## src/rtl/echo_pkg.sv

```systemverilog
// Shared types, FSM state encoding and saturation helper for the echo mixer.
package echo_pkg;

  localparam int unsigned ECHO_W  = 16;
  localparam int unsigned ECHO_CW = 8;

  typedef logic signed [ECHO_W-1:0] sample_t;
  typedef logic        [ECHO_CW-1:0] coef_t;

  typedef enum logic [2:0] {
    IDLE,
    M_DRY,
    M_WET,
    M_FB,
    SAT
  } echo_mix_state_t;

  // Clamp a value carrying two guard bits down to a W-bit sample.
  function automatic sample_t sat_w(input logic signed [ECHO_W+1:0] v);
    if ((v[ECHO_W+1:ECHO_W-1] == 3'b000) || (v[ECHO_W+1:ECHO_W-1] == 3'b111))
      return v[ECHO_W-1:0];
    else if (v[ECHO_W+1])
      return {1'b1, {(ECHO_W-1){1'b0}}};
    else
      return {1'b0, {(ECHO_W-1){1'b1}}};
  endfunction

endpackage

```

## src/rtl/echo_mix_cv_to_coef.sv

```systemverilog
// CV to coefficient: jack-detect default, negative clamp, top-bit slice.
module cv_to_coef
  import echo_pkg::*;
#(
  parameter int W       = 16,
  parameter int CW      = 8,
  parameter int DEFAULT = 128
) (
  input  logic signed [W-1:0]  cv,
  input  logic                 present,
  output logic        [CW-1:0] coef
);

  always_comb begin
    coef = '0;
    if (!present)
      coef = CW'(DEFAULT);
    else if (cv[W-1])
      coef = '0;
    else
      coef = CW'(cv >>> (W - 1 - CW));
  end

endmodule

```

## src/rtl/echo_mix.sv

```systemverilog
// Wet/dry crossfade and feedback stage sharing one multiplier across three products.
module echo_mix
  import echo_pkg::*;
#(
  parameter int W           = 16,
  parameter int CW          = 8,
  parameter int DEFAULT_MIX = 128,
  parameter int DEFAULT_FB  = 96
) (
  input  logic                clk,
  input  logic                rst_n,
  input  logic                strobe,
  input  logic signed [W-1:0] dry_in,
  input  logic signed [W-1:0] wet_in,
  input  logic signed [W-1:0] mix_cv,
  input  logic signed [W-1:0] fb_cv,
  input  logic                mix_cv_present,
  input  logic                fb_cv_present,
  output logic signed [W-1:0] mix_out,
  output logic signed [W-1:0] fb_out,
  output logic                out_valid,
  output logic                busy,
  output logic                overrun
);

  localparam int PW = W + CW + 1;
  localparam int AW = W + CW + 2;

  echo_mix_state_t state, state_next;

  logic        [CW-1:0] m_coef, f_coef;
  logic        [CW-1:0] m_q, f_q;
  logic signed [W-1:0]  dry_q, wet_q;
  logic signed [AW-1:0] acc;
  logic signed [AW-1:0] mix_sum;
  logic signed [W+1:0]  mix_raw;
  logic signed [W:0]    fb_raw;
  logic signed [W:0]    fbp;

  logic signed [W-1:0]  mul_a;
  logic        [CW:0]   mul_b;
  logic signed [PW-1:0] prod;

  cv_to_coef #(.W(W), .CW(CW), .DEFAULT(DEFAULT_MIX)) u_mix_coef (
    .cv      (mix_cv),
    .present (mix_cv_present),
    .coef    (m_coef)
  );

  cv_to_coef #(.W(W), .CW(CW), .DEFAULT(DEFAULT_FB)) u_fb_coef (
    .cv      (fb_cv),
    .present (fb_cv_present),
    .coef    (f_coef)
  );

  always_ff @(posedge clk) begin
    if (!rst_n)
      state <= IDLE;
    else
      state <= state_next;
  end

  always_comb begin
    state_next = state;
    case (state)
      IDLE:    if (strobe) state_next = M_DRY;
      M_DRY:   state_next = M_WET;
      M_WET:   state_next = M_FB;
      M_FB:    state_next = SAT;
      SAT:     state_next = IDLE;
      default: state_next = IDLE;
    endcase
  end

  assign busy = (state != IDLE);

  // Coefficient operand is zero-extended; the 2^CW - m term needs the extra bit.
  always_comb begin
    mul_a = dry_q;
    mul_b = '0;
    case (state)
      M_DRY: begin
        mul_a = dry_q;
        mul_b = {1'b1, {CW{1'b0}}} - {1'b0, m_q};
      end
      M_WET: begin
        mul_a = wet_q;
        mul_b = {1'b0, m_q};
      end
      M_FB: begin
        mul_a = wet_q;
        mul_b = {1'b0, f_q};
      end
      default: ;
    endcase
  end

  assign prod    = PW'(mul_a) * PW'($signed({1'b0, mul_b}));
  assign mix_sum = acc + AW'(prod);
  assign fbp     = (W+1)'(prod >>> CW);

  always_ff @(posedge clk) begin
    if (!rst_n) begin
      dry_q     <= '0;
      wet_q     <= '0;
      m_q       <= '0;
      f_q       <= '0;
      acc       <= '0;
      mix_raw   <= '0;
      fb_raw    <= '0;
      mix_out   <= '0;
      fb_out    <= '0;
      out_valid <= 1'b0;
      overrun   <= 1'b0;
    end else begin
      out_valid <= (state == SAT);
      if (strobe && state != IDLE)
        overrun <= 1'b1;
      case (state)
        IDLE: begin
          if (strobe) begin
            dry_q <= dry_in;
            wet_q <= wet_in;
            m_q   <= m_coef;
            f_q   <= f_coef;
          end
        end
        M_DRY: acc <= AW'(prod);
        M_WET: begin
          acc     <= mix_sum;
          mix_raw <= (W+2)'(mix_sum >>> CW);
        end
        M_FB:  fb_raw <= (W+1)'(dry_q) + fbp;
        SAT: begin
          mix_out <= sat_w(mix_raw);
          fb_out  <= sat_w({fb_raw[W], fb_raw});
        end
        default: ;
      endcase
    end
  end

endmodule

```

## config.mk

```make
export PLATFORM = asap7
export DESIGN_NAME = echo_mix
export DESIGN_NICKNAME = d
export VERILOG_FILES = /design/src/rtl/echo_pkg.sv /design/src/rtl/echo_mix_cv_to_coef.sv /design/src/rtl/echo_mix.sv
export SDC_FILE = /design/constraint.sdc
export NUM_CORES = 1
export LEC_CHECK = 0
export ABC_AREA = 0
export BUFFER_PORTS_ARGS = -buffer_cell BUFx3_ASAP7_75t_R
export CORE_AREA = 1 1 21.1 26.3
export CORNER = WC
export CTS_CLUSTER_SIZE = 24
export DETAILED_ROUTE_END_ITERATION = 6
export DIE_AREA = 0 0 22.1 27.3
export GPL_ROUTABILITY_DRIVEN = 0
export GPL_TIMING_DRIVEN = 0
export PLACE_DENSITY = 0.66
export SKIP_LAST_GASP = 1
export SYNTH_ARGS = -nofsm -noshare
export SYNTH_HDL_FRONTEND = slang
export SYNTH_SLANG_ARGS = --single-unit
```

## constraint.sdc

```tcl
# times in ps, capacitances in fF
create_clock -name clk -period 1920 [get_ports clk]
set_input_delay 288 -clock clk [delete_from_list [all_inputs] [get_ports clk]]
set_output_delay 288 -clock clk [all_outputs]
set_load 3 [all_outputs]
```

* After elaboration in Yosys (flattened, before gate mapping)
Index checks and enable logic that the tools add are counted.
Cells by class: multiply operators 1, muxes and demuxes 13, equal/unequal tests 7, add/subtract/negate cells 3, reductions and logical operators 10
Operators with widths (number):
- 16-bit 2-to-1 mux | 5
- 26-bit case mux with 2 select lines | 1
- 8-bit 2-to-1 mux | 4
- 9-bit case mux with 3 select lines | 1
- 26-bit by 25-bit adder with 26-bit output | 1
- 16-bit by 10-bit multiplier with 25-bit output | 1
- 16-bit by 17-bit adder with 17-bit output | 1
- 3-bit case mux with 4 select lines | 1
- 3-bit == test (second input constant) | 3
- 3-bit zero test | 3
- 9-bit by 8-bit subtractor with 9-bit output (first input constant) | 1
- 3-bit by 2-bit == test with 1-bit output (second input constant) | 2
- 3-bit by 1-bit == test with 1-bit output (second input constant) | 1
- 3-bit 2-to-1 mux | 1
- 3-bit nonzero test | 1
- 1-bit logical OR | 2
- 2-bit inequality test (second input constant) | 1
- 2-bit AND reduction | 1
- 2-bit nonzero test | 1
- 2-bit OR reduction | 1
- 1-bit logical AND | 1
Word-level totals: logic and storage cells 46, output and inout bits 35, bits in registers 146

* Longest topological paths before layout
Gate-level depths: netlist of run 1.
word-level depth 6, depth in mapped cells 36

* Hierarchy
From an unflattened synthesis of run 1, not the netlist that was laid out.
Unflattened totals: cells, all modules 1877, area total of the unflattened synthesis 222.491 sq um
By module, submodules not included:
- echo_mix | area each 220.479 sq um, instances 1, cells an instance 1857
- cv_to_coef (u_fb_coef) | area each 1.064 sq um, instances 1, cells an instance 10
- cv_to_coef (u_mix_coef) | area each 0.948 sq um, instances 1, cells an instance 10

* Worst setup path before layout of run 1
No wires, ideal clock.
kind register to register, from reg state[2], to reg acc[24], stages on the path, launching flop included 35, arrival 1856.1 ps, period minus slack after synthesis 1866.9 ps, setup time 10.9 ps, setup slack 53.1 ps, cell sequence DFFHQNx1 > BUFx2 > INVx1 > OR3x1 > BUFx2 > OA222x2 > BUFx2 > BUFx2 > NOR2x1 > FAx1 > INVx1 > FAx1 > INVx1 > FAx1 > INVx1 > FAx1 > INVx1 > FAx1 > INVx1 > FAx1 > FAx1 > INVx1 > FAx1 > AO32x1 > OA22x2 > AOI221x1 > OR5x1 > AND5x1 > OR4x1 > AO211x2 > AO21x1 > AO21x1 > AO22x2 > AND5x1 > OR4x1
On the way: longest elaborated chain between the ends 6, elaborated cells between the ends (all ways) 10
Ends and longest elaborated chain:
- start: declaration | line echo_mix.sv:29 | echo_mix_state_t state, state_next;
- start signal: assignment | line echo_mix.sv:60 | state <= state_next;
- 3-bit by 2-bit == test with 1-bit output (on tied branches) | line echo_mix.sv:81, echo_mix.sv:119
- 2-bit OR reduction (no source line)
- 16-bit 2-to-1 mux | line echo_mix.sv:81 | case (state)
- 16-bit by 10-bit multiplier with 25-bit output | line echo_mix.sv:98 | assign prod = PW'(mul_a) * PW'($signed({1'b0, mul_b}));
- 26-bit by 25-bit adder with 26-bit output | line echo_mix.sv:99 | assign mix_sum = acc + AW'(prod);
- 26-bit case mux with 2 select lines | line echo_mix.sv:119 | case (state)
- end signal: assignment | line echo_mix.sv:128 | M_DRY: acc <= AW'(prod);
- end signal: assignment | line echo_mix.sv:130 | acc <= mix_sum;
- end: declaration | line echo_mix.sv:34 | logic signed [AW-1:0] acc;
Several ways; a longest one is shown, not always the timed one. A chain may end at the register's enable or synchronous reset.

* Worst setup path after layout of run 1
Ends and elaborated chain as after synthesis.

==> flow_summary_export.csv, run 1 <==
group,metric,value,unit
run_status,status,"finished clean",
sta,setup-violations-final,0,
cts,clk_pin_slew,21,ps
sta,relSlewSlack,23.6,%
pwr,switching_share,34.3,%
pwr,p_per_area,1190,nW/um^2
routing,wl_m4,479,um
synthesis,synthesis.area,223,um^2
die,io-pin-count,104,
sta,final.min_clock_period,1854,ps
sta,drv_slew,0,
worst_setup_path,startpoint_type,"register",
synthesis,synth_area_leaders,"DFFHQNx1 19%, FAx1 9.4%, OA211x2 6.5%",
die,die_y,27.3,um
synthesis,postSynthCellCount,1891,
worst_setup_path,cp_slowest_cell,"DFFHQNx1",
synthesis,synth.largest_area_cell,"DFFHQNx1",
worst_setup_path,critical_path.most_common_cell,"FAx1",
sta,tns,0,ps
grt,gr-total-overflow,0,
pwr,p_switching,0.0996,mW
flow_run,drv_cap,0,
synthesis,synthesis.nets,2063,
cts,cts.sinks,146,
worst_setup_path,slowest_delay,104,ps
layout,final_cells,2215,
routing,dr_wl_m3,2780,um
placement,port_buffers,88,
synthesis,seq_area_frac_synth,19.1,%
pwr,power.leakage,3510,nW
die,std_cell_rows,93,
pwr,p_int,0.187,mW
routing,drt-total-wl,5230,um
cts,cts_buffer_depth,2,
grt,grt_max_degree,17,
routing,firstDrtPassIters,7,
synthesis,avgSynthCellArea,0.118,um^2
cts,cts_buffers,17,
synthesis,yosysWarnings,1,
cts,cts_tree,"done",
layout,drive_gt1_share,46.0,%
sta,finalCritPeriodShare,96.6,%
min_path,hp-class,"reg -> reg",
cts,cts_max_level,4,
sta,max_freq,0.539,GHz
die,core-area,503,um^2
routing,drtIter0Drc,443,
routing,ant_nets,0,
routing,drcViolationCount,0,
min_path,hold_end,"f_q[5]",
die,die-area,603,um^2
routing,vias_per_cell,7.44,
synthesis,synth_top_area_share,19.1,%
min_path,min_from,"f_q[5]",
die,die_w,22.1,um
worst_setup_path,arrival,1960,ps
layout,areaGrowthSynthToFinish,9.72,%
worst_setup_path,crit_path_end_kind,"register",
grt,grt_usage,10.6,%
layout,layout_commonest_cell,"INVx1",
routing,vias,16500,
worst_setup_path,crit_required,2026,ps
routing,wl_m2,1800,um
pwr,p_clk_share,30.4,%
min_path,holdPathStages,1,
layout,nets,2189,
worst_setup_path,r2r_end,"acc[24]",
placement,placedCellCount,2165,
sta,worst_pin_slew,244,ps
synthesis,ys_seq_elements,146,
worst_setup_path,r2r-start,"state[2]",
worst_setup_path,reg2reg_depth,34,
worst_setup_path,critPathKind,"reg -> reg",
sta,hold_violations,0,
pwr,ir_drop,0.726,mV
pwr,pwr-share-seq,28.7,%
cts,root_buffer,"BUFx8",
pwr,p_comb_share,40.9,%
grt,grt_pass1_wl,7960,um
sta,rsz0062_at_grt,"true",
placement,hpwl,4390,um
cts,worstSkewPairLatency,119,ps
layout,final_cell_mix,"254 x INVx1, 211 x BUFx2, 146 x DFFHQNx1",
die,start_util,44.4,%
grt,grt_pass1_vias,14900,
synthesis,synth.distinct_cells,48,
worst_setup_path,critPathMaxFanout,10,
sta,skew,11.6,ps
layout,num_antenna_cells,0,
worst_setup_path,r2r_setup_slack,66,ps
routing,wl_per_cell,2.36,um
sta,timing.hold.ws,93.0,ps
metal layers:
metal	global-route usage [%]	vias to the layer above
M4	2.56	117
M1	-	6279
M3	23.4	872
M5	2.98	2
M7	0	-
M2	22.3	9204
M6	0	0
state kept, by name (all words and copies together), names as in the netlist:
signal	count
fb_out	16
state	3
m_q	8
f_q	8
overrun	1
fb_raw	17
mix_raw	18
acc	26
out_valid	1
wet_q	16
dry_q	16
mix_out	16
kinds of logic after synthesis:
group                      count (synthesis)  synth area share [%]
and+or+nand+nor                          530                  21.5
buffers and inverters                    466                  12.0
AOI/OAI and AO/OA                        457                  25.0
adders and majority gates                147                  12.0
DFF                                      146                  19.1
xor gates and xnor gates                 145                  10.4
critical path, delay by kind of cell (launching register included):
kind / cells / cell delay (ps)
compound gates: 8 / 401
flops: 1 / 104
simple gates: 8 / 437
fa+ha+maj: 7 / 418
buf+inv: 10 / 397
xor+xnor: 1 / 72
worst max path at each step:
stage,start,end,slack [ps],cells past startpoint
after floorplan,state[2],acc[24],53,34
after global placement,state[2],acc[24],-178,34
final,state[2],acc[24],66,34
after CTS,state[2],acc[24],-3,34
after global routing,state[2],acc[24],-8,35
after detailed placement,state[2],acc[24],-181,34
final cells by class:
| class | count | area [um^2] |
|---|---|---|
| Inverter | 257 | 11.3 |
| Fill cell | 2602 | 258 |
| Buffer | 209 | 15.7 |
| Clock buffer | 22 | 5.98 |
| Timing Repair Buffer | 107 | 9.16 |
| Multi-Input combinational cell | 1279 | 154 |
| Sequential cell | 146 | 42.6 |
| Tap cell | 186 | 5.42 |
| Clock inverter | 9 | 0.889 |
power by group through the flow:
stage               registers, mW  logic, mW  clock network [mW]
finish                     0.0834      0.119              0.0882
global route               0.0836      0.124              0.0920
CTS                        0.0833      0.118              0.0893
detailed placement         0.0854      0.117                   0
global placement           0.0854      0.116                   0
floorplan                  0.0845      0.101                   0
timing repair:
action | 4_1_cts | 5_1_grt
resized for setup | 4 | 6
setup buffers | 9 | 10
cloned | 0 | 0
hold buffers | 0 | 0
pin swaps | 6 | 10
setup endpoints to repair | 20 | 15
synthesized netlist by cell type (all sizes together):
library cell  instances
XOR2                 52
AO21                 80
AO221                 9
NAND2               133
OAI21                37
NOR2                 56
AOI211               19
FA                  103
OAI22                15
XNOR2                93
OA33                  3
OR5                   3
OR3                  34
OA222                 8
OA21                 59
AO211                11
MAJ                  44
AND2                127
AO32                 10
AOI21                41
AO31                  4
AOI221                3
AO22                  7
NAND3                 4
AO222                 4
AOI22                13
OA221                 1
DFFHQN              146
OA22                  5
OR2                  42
NOR3                  4
BUF                 209
OA211               125
AND5                  8
AND3                 89
OA31                  3
INV                 257
AND4                 16
OR4                  14
metrics by stage:
step / util, % / setup slack [ps] / power, mW / instance area [um^2]
3_5_place_dp: 47.0 / -181 / 0.203 / 236
4_1_cts: 48.5 / -3.28 / 0.290 / 244
6_report: 48.7 / 66.2 / 0.290 / 245
5_1_grt: 48.7 / -7.93 / 0.299 / 245
2_1_floorplan: - / 53.1 / 0.185 / 223
3_3_place_gp: 47.0 / -178 / 0.202 / 236
(Power assumes the default switching activity.)
==> run 2: changes to the inputs <==
--- a/config.mk
+++ b/config.mk
@@ -13,7 +13,7 @@
 export DETAILED_ROUTE_END_ITERATION = 6
 export DIE_AREA = 0 0 22.1 27.3
 export GPL_ROUTABILITY_DRIVEN = 0
-export GPL_TIMING_DRIVEN = 0
+export MAX_ROUTING_LAYER = M5
 export PLACE_DENSITY = 0.66
 export SKIP_LAST_GASP = 1
 export SYNTH_ARGS = -nofsm -noshare
==> run 2 against run 1 <==
Combinational power shrank 8%. Routed wire length shrank 11%. Core utilization shrank 2.1 points. Sequential power grew 1%. Total power grew 3.8%. Sequential cell count is the same. Clock power grew 21%. Cell count shrank 7.9%. Largest power group unchanged. Clock skew grew 4.2 ps. Setup slack lost 3.0 ps.
==> flow_summary_export.csv, run 2 (synthesized netlist as in run 1, its figures left out) <==
group,metric,value,unit
run_status,status,"finished clean",
flow_run,drv_cap,0,
layout,largest_register_ffs,26,
worst_setup_path,startpoint,"state[2]",
grt,grt_max_degree,92,
cts,cts_buffer_depth,2,
worst_setup_path,arrival,1964,ps
layout,num_antenna_cells,0,
grt,grt_pass1_vias,14200,
layout,areaGrowthSynthToFinish,4.97,%
pwr,switching_share,32.9,%
layout,final_cell_mix,"255 x INVx1, 145 x DFFHQNx1, 133 x NAND2x1",
pwr,power.leakage,3240,nW
routing,drcViolationCount,0,
sta,setup-violations-final,0,
routing,drtIter0Drc,403,
cts,worstSkewPairLatency,124,ps
worst_setup_path,critPathKind,"reg -> reg",
die,die_y,27.3,um
worst_setup_path,r2r-start,"state[2]",
cts,clk_pin_slew,20,ps
routing,wl_per_cell,2.27,um
die,io-pin-count,104,
worst_setup_path,critPathMaxFanout,13,
sta,rsz0062_at_grt,"true",
min_path,hp-class,"reg -> reg",
routing,vias_per_cell,7.57,
worst_setup_path,reg2reg_depth,32,
sta,final.min_clock_period,1857,ps
cts,cts_buffers,17,
pwr,p_int,0.199,mW
min_path,holdPathStages,1,
layout,layout_commonest_cell,"INVx1",
sta,relSlewSlack,11.3,%
routing,vias,15400,
layout,top_regs,"acc: 26 flops, mix_raw: 18 flops, fb_raw: 17 flops",
routing,highest-signal-layer,"M5",
die,core-area,503,um^2
routing,wl_m2,1760,um
die,die_w,22.1,um
sta,tns,0,ps
die,start_util,44.4,%
cts,cts_resized,0,
sta,skew,15.8,ps
routing,ant_nets,0,
placement,port_buffers,89,
routing,wl_m4,381,um
worst_setup_path,startpoint_type,"register",
sta,drv_slew,0,
worst_setup_path,crit_path_end_kind,"register",
pwr,pwr-share-seq,28.1,%
pwr,total_power,0.301,mW
grt,gr-total-overflow,0,
cts,root_buffer,"BUFx8",
layout,regMostFlops,"acc",
worst_setup_path,slowest_delay,124,ps
cts,cts_tree,"done",
layout,fillerInstances,2497,
routing,dr_wl_m3,2400,um
grt,grt_usage,12.2,%
worst_setup_path,crit_required,2028,ps
die,std_cell_rows,93,
worst_setup_path,r2r_setup_slack,63,ps
worst_setup_path,cp-endpoint,"acc[24]",
worst_setup_path,r2r_end,"acc[24]",
sta,finalCritPeriodShare,96.7,%
cts,cts.sinks,146,
pwr,p_switching,0.0992,mW
pwr,p_clk_share,35.4,%
routing,firstDrtPassIters,5,
pwr,p_comb_share,36.5,%
grt,grt_pass1_wl,7250,um
die,die-area,603,um^2
layout,regArea,42.6,um^2
pwr,p_per_area,1290,nW/um^2
placement,hpwl,3660,um
layout,nets,2013,
sta,worst_pin_slew,284,ps
layout,multi_input_area,154,um^2
cts,cts_max_level,4,
layout,drive_gt1_share,40.8,%
sta,max_freq,0.539,GHz
pwr,ir_drop,1.03,mV
worst_setup_path,cp_slowest_cell,"DFFHQNx2",
sta,hold_violations,0,
routing,drt-total-wl,4640,um
[run 2: metrics by stage]
| stage | instance area (um^2) | hold WS [ps] | setup slack [ps] | util (%) | cells |
|---|---|---|---|---|---|
| 6_report | 234 | 92.4 | 63.2 | 46.6 | 2040 |
| 5_1_grt | 234 | 94.1 | -9.93 | 46.6 | 2040 |
| 4_1_cts | 234 | 93.6 | 7.81 | 46.4 | 2031 |
| 3_5_place_dp | 224 | 93.5 | 29.3 | 44.6 | 1999 |
| 3_3_place_gp | 224 | 91.2 | 42.4 | 44.6 | 1999 |
| 2_1_floorplan | 223 | 86.8 | 53.1 | - | 1891 |
[run 2: how the worst min path moves through the flow]
stage	from	to	slack, ps
floorplan	f_q[5]	f_q[5]	87
detailed placement	f_q[5]	f_q[5]	93
finish	f_q[5]	f_q[5]	92
global placement	f_q[5]	f_q[5]	91
global route	f_q[5]	f_q[5]	94
CTS	f_q[5]	f_q[5]	94
[run 2: power by group through the flow]
stage                     clock (mW)  sequential [mW]  combinational [mW]
after floorplan                    0           0.0845               0.101
after global placement             0           0.0866               0.108
after detailed placement           0           0.0867               0.109
after CTS                      0.108           0.0845               0.109
after global routing           0.110           0.0849               0.115
final                          0.107           0.0846               0.110
[run 2: metal layers]
metal / vias up / GRT usage, %
M7: - / -
M6: 0 / -
M5: 0 / 1.79
M4: 77 / 2.12
M3: 797 / 19.8
M2: 8645 / 21.6
M1: 5927 / -
[run 2: critical path: cells and delay by family (launching register included)]
kind	cells	cell delay (ps)
AO/OA/AOI/OAI	8	408
AND/OR/NAND/NOR	8	451
buffers and inverters	8	328
flip-flops	1	124
adder cells (fa/ha/maj)	6	413
XOR/XNOR	2	112
[run 2: area by class of cell]
| type | count | share of cell area (%) |
|---|---|---|
| multi-input cells | 1279 | 65.6 |
| well taps | 186 | 2.31 |
| clock buffers | 23 | 3.19 |
| clock inverters | 9 | 0.827 |
| flip-flops and latches | 146 | 18.2 |
| inverters | 257 | 4.82 |
| repair buffers | 140 | 5.05 |
[run 2: timing repair]
item	4_1_cts	5_1_grt
hold buffers	0	0
hold endpoints to repair	0	0
setup endpoints to repair	0	12
setup buffers	0	9
==> run 3: changes to the inputs <==
--- a/config.mk
+++ b/config.mk
@@ -14,8 +14,9 @@
 export DIE_AREA = 0 0 22.1 27.3
 export GPL_ROUTABILITY_DRIVEN = 0
 export MAX_ROUTING_LAYER = M5
-export PLACE_DENSITY = 0.66
+export PLACE_DENSITY_LB_ADDON = 0.3
 export SKIP_LAST_GASP = 1
 export SYNTH_ARGS = -nofsm -noshare
 export SYNTH_HDL_FRONTEND = slang
 export SYNTH_SLANG_ARGS = --single-unit
+export TNS_END_PERCENT = 30
==> constraint.sdc (replaced) <==
# times in ps, capacitances in fF
create_clock -name clk -period 2000 [get_ports clk]
set_input_delay 300 -clock clk [delete_from_list [all_inputs] [get_ports clk]]
set_output_delay 300 -clock clk [all_outputs]
set_load 3 [all_outputs]
==> run 3 against run 2 <==
Setup slack better by 0.50 ps. Sequential cell count unchanged. Die area unchanged. Via count up 0.30%.
==> flow_summary_export.csv, run 3 (synthesized netlist as in run 1, its figures left out) <==
group,metric,value,unit
run_status,status,"finished clean",
pwr,power.leakage,3170,nW
sta,max_freq,0.516,GHz
min_path,hp-class,"reg -> reg",
layout,layout_commonest_cell,"INVx1",
layout,regArea,42.6,um^2
routing,vias_per_cell,7.66,
layout,largest_register_ffs,26,
layout,fin_util,45.9,%
cts,clk_pin_slew,19,ps
sta,rsz0062_at_grt,"false",
routing,wl_m2,1810,um
grt,gr-total-overflow,0,
cts,cts_max_level,4,
worst_setup_path,reg2reg_depth,27,
cts,cts_buffer_depth,2,
die,start_util,44.4,%
min_path,min_from,"f_q[5]",
sta,tns,0,ps
die,die_w,22.1,um
worst_setup_path,r2r-start,"state[2]",
worst_setup_path,startpoint_type,"register",
cts,cts.sinks,146,
worst_setup_path,critPathBufInv,4,
worst_setup_path,crit_path_end_kind,"register",
routing,wl_per_cell,2.29,um
grt,grt_max_degree,88,
routing,drt-total-wl,4640,um
placement,port_buffers,89,
sta,worst_slack,63.7,ps
worst_setup_path,arrival,2042,ps
worst_setup_path,critical_path.most_common_cell,"FAx1",
cts,cts_buffers,17,
grt,grt_pass1_wl,7350,um
worst_setup_path,crit_family,"adder cells",
grt,grt_usage,12.4,%
layout,top_regs,"acc: 26 flops, mix_raw: 18 flops, fb_raw: 17 flops",
layout,regMostFlops,"acc",
routing,vias,15500,
layout,final_cell_mix,"255 x INVx1, 145 x DFFHQNx1, 133 x NAND2x1",
routing,ant_nets,0,
layout,drive_gt1_share,40.2,%
placement,hpwl,3680,um
die,std_cell_rows,93,
cts,worstSkewPairLatency,120,ps
sta,timing.hold.ws,92.6,ps
sta,relSlewSlack,17.2,%
worst_setup_path,r2r_end,"acc[24]",
die,core-area,503,um^2
die,die_y,27.3,um
min_path,hold_end,"f_q[5]",
layout,nets,1996,
worst_setup_path,slowest_delay,182,ps
pwr,p_per_area,1180,nW/um^2
cts,cts_resized,0,
die,die-area,603,um^2
sta,hold_violations,0,
sta,drv_slew,0,
die,io-pin-count,104,
grt,grt_pass1_vias,14200,
worst_setup_path,critPathKind,"reg -> reg",
worst_setup_path,startpoint,"state[2]",
routing,highest-signal-layer,"M5",
placement,post_dp_cell_area,224,um^2
pwr,ir_drop,0.654,mV
cts,root_buffer,"BUFx8",
routing,drcViolationCount,0,
worst_setup_path,cp_slowest_cell,"FAx1",
worst_setup_path,r2r_setup_slack,64,ps
layout,multi_input_area,154,um^2
sta,skew,12.2,ps
worst_setup_path,crit_required,2105,ps
flow_run,drv_cap,0,
layout,fillerInstances,2501,
routing,dr_wl_m3,2360,um
cts,hold_buffers,0,
layout,areaGrowthSynthToFinish,3.40,%
worst_setup_path,critPathMaxFanout,17,
sta,setup-violations-final,0,
layout,final_area,231,um^2
cts,postCtsSetupBuffers,0,
routing,drtIter0Drc,441,
min_path,holdPathStages,1,
sta,finalCritPeriodShare,96.8,%
routing,firstDrtPassIters,4,
cts,cts_tree,"done",
sta,worst_pin_slew,265,ps
routing,wl_m4,360,um
layout,num_antenna_cells,0,
sta,final.min_clock_period,1936,ps
placement,pre_cts_ws,90.4,ps
run 3: how the worst max path moves through the flow:
stage	endpoint	slack [ps]	depth (start not counted)
global placement	acc[24]	112	27
detailed placement	acc[24]	90	27
floorplan	acc[24]	133	34
CTS	acc[24]	77	27
finish	acc[24]	64	27
global route	acc[24]	0.6	27
run 3: metrics by stage:
stage          cells  power [mW]
6_report        2023       0.273
5_1_grt         2023       0.281
4_1_cts         2023       0.273
3_5_place_dp    1991       0.188
3_3_place_gp    1991       0.187
2_1_floorplan   1891       0.178
run 3: area by class of cell:
| type | count | share of cell area [%] |
|---|---|---|
| repair buffers | 123 | 4.53 |
| well taps | 186 | 2.35 |
| flip-flops and latches | 146 | 18.4 |
| inverters | 257 | 4.89 |
| multi-input cells | 1279 | 66.6 |
| clock inverters | 10 | 0.467 |
| clock buffers | 22 | 2.67 |
run 3: metal layers:
metal | GRT usage, % | vias up
M1 | - | 5897
M2 | 21.8 | 8804
M3 | 19.7 | 716
M4 | 2.48 | 75
M5 | 2.16 | 0
M6 | - | 0
M7 | - | -
run 3: power by group:
group	internal, mW	switching (mW)
Sequential	0.0752	0.00582
Clock	0.0535	0.0330
Combinational	0.0485	0.0535
Total	0.177	0.0923
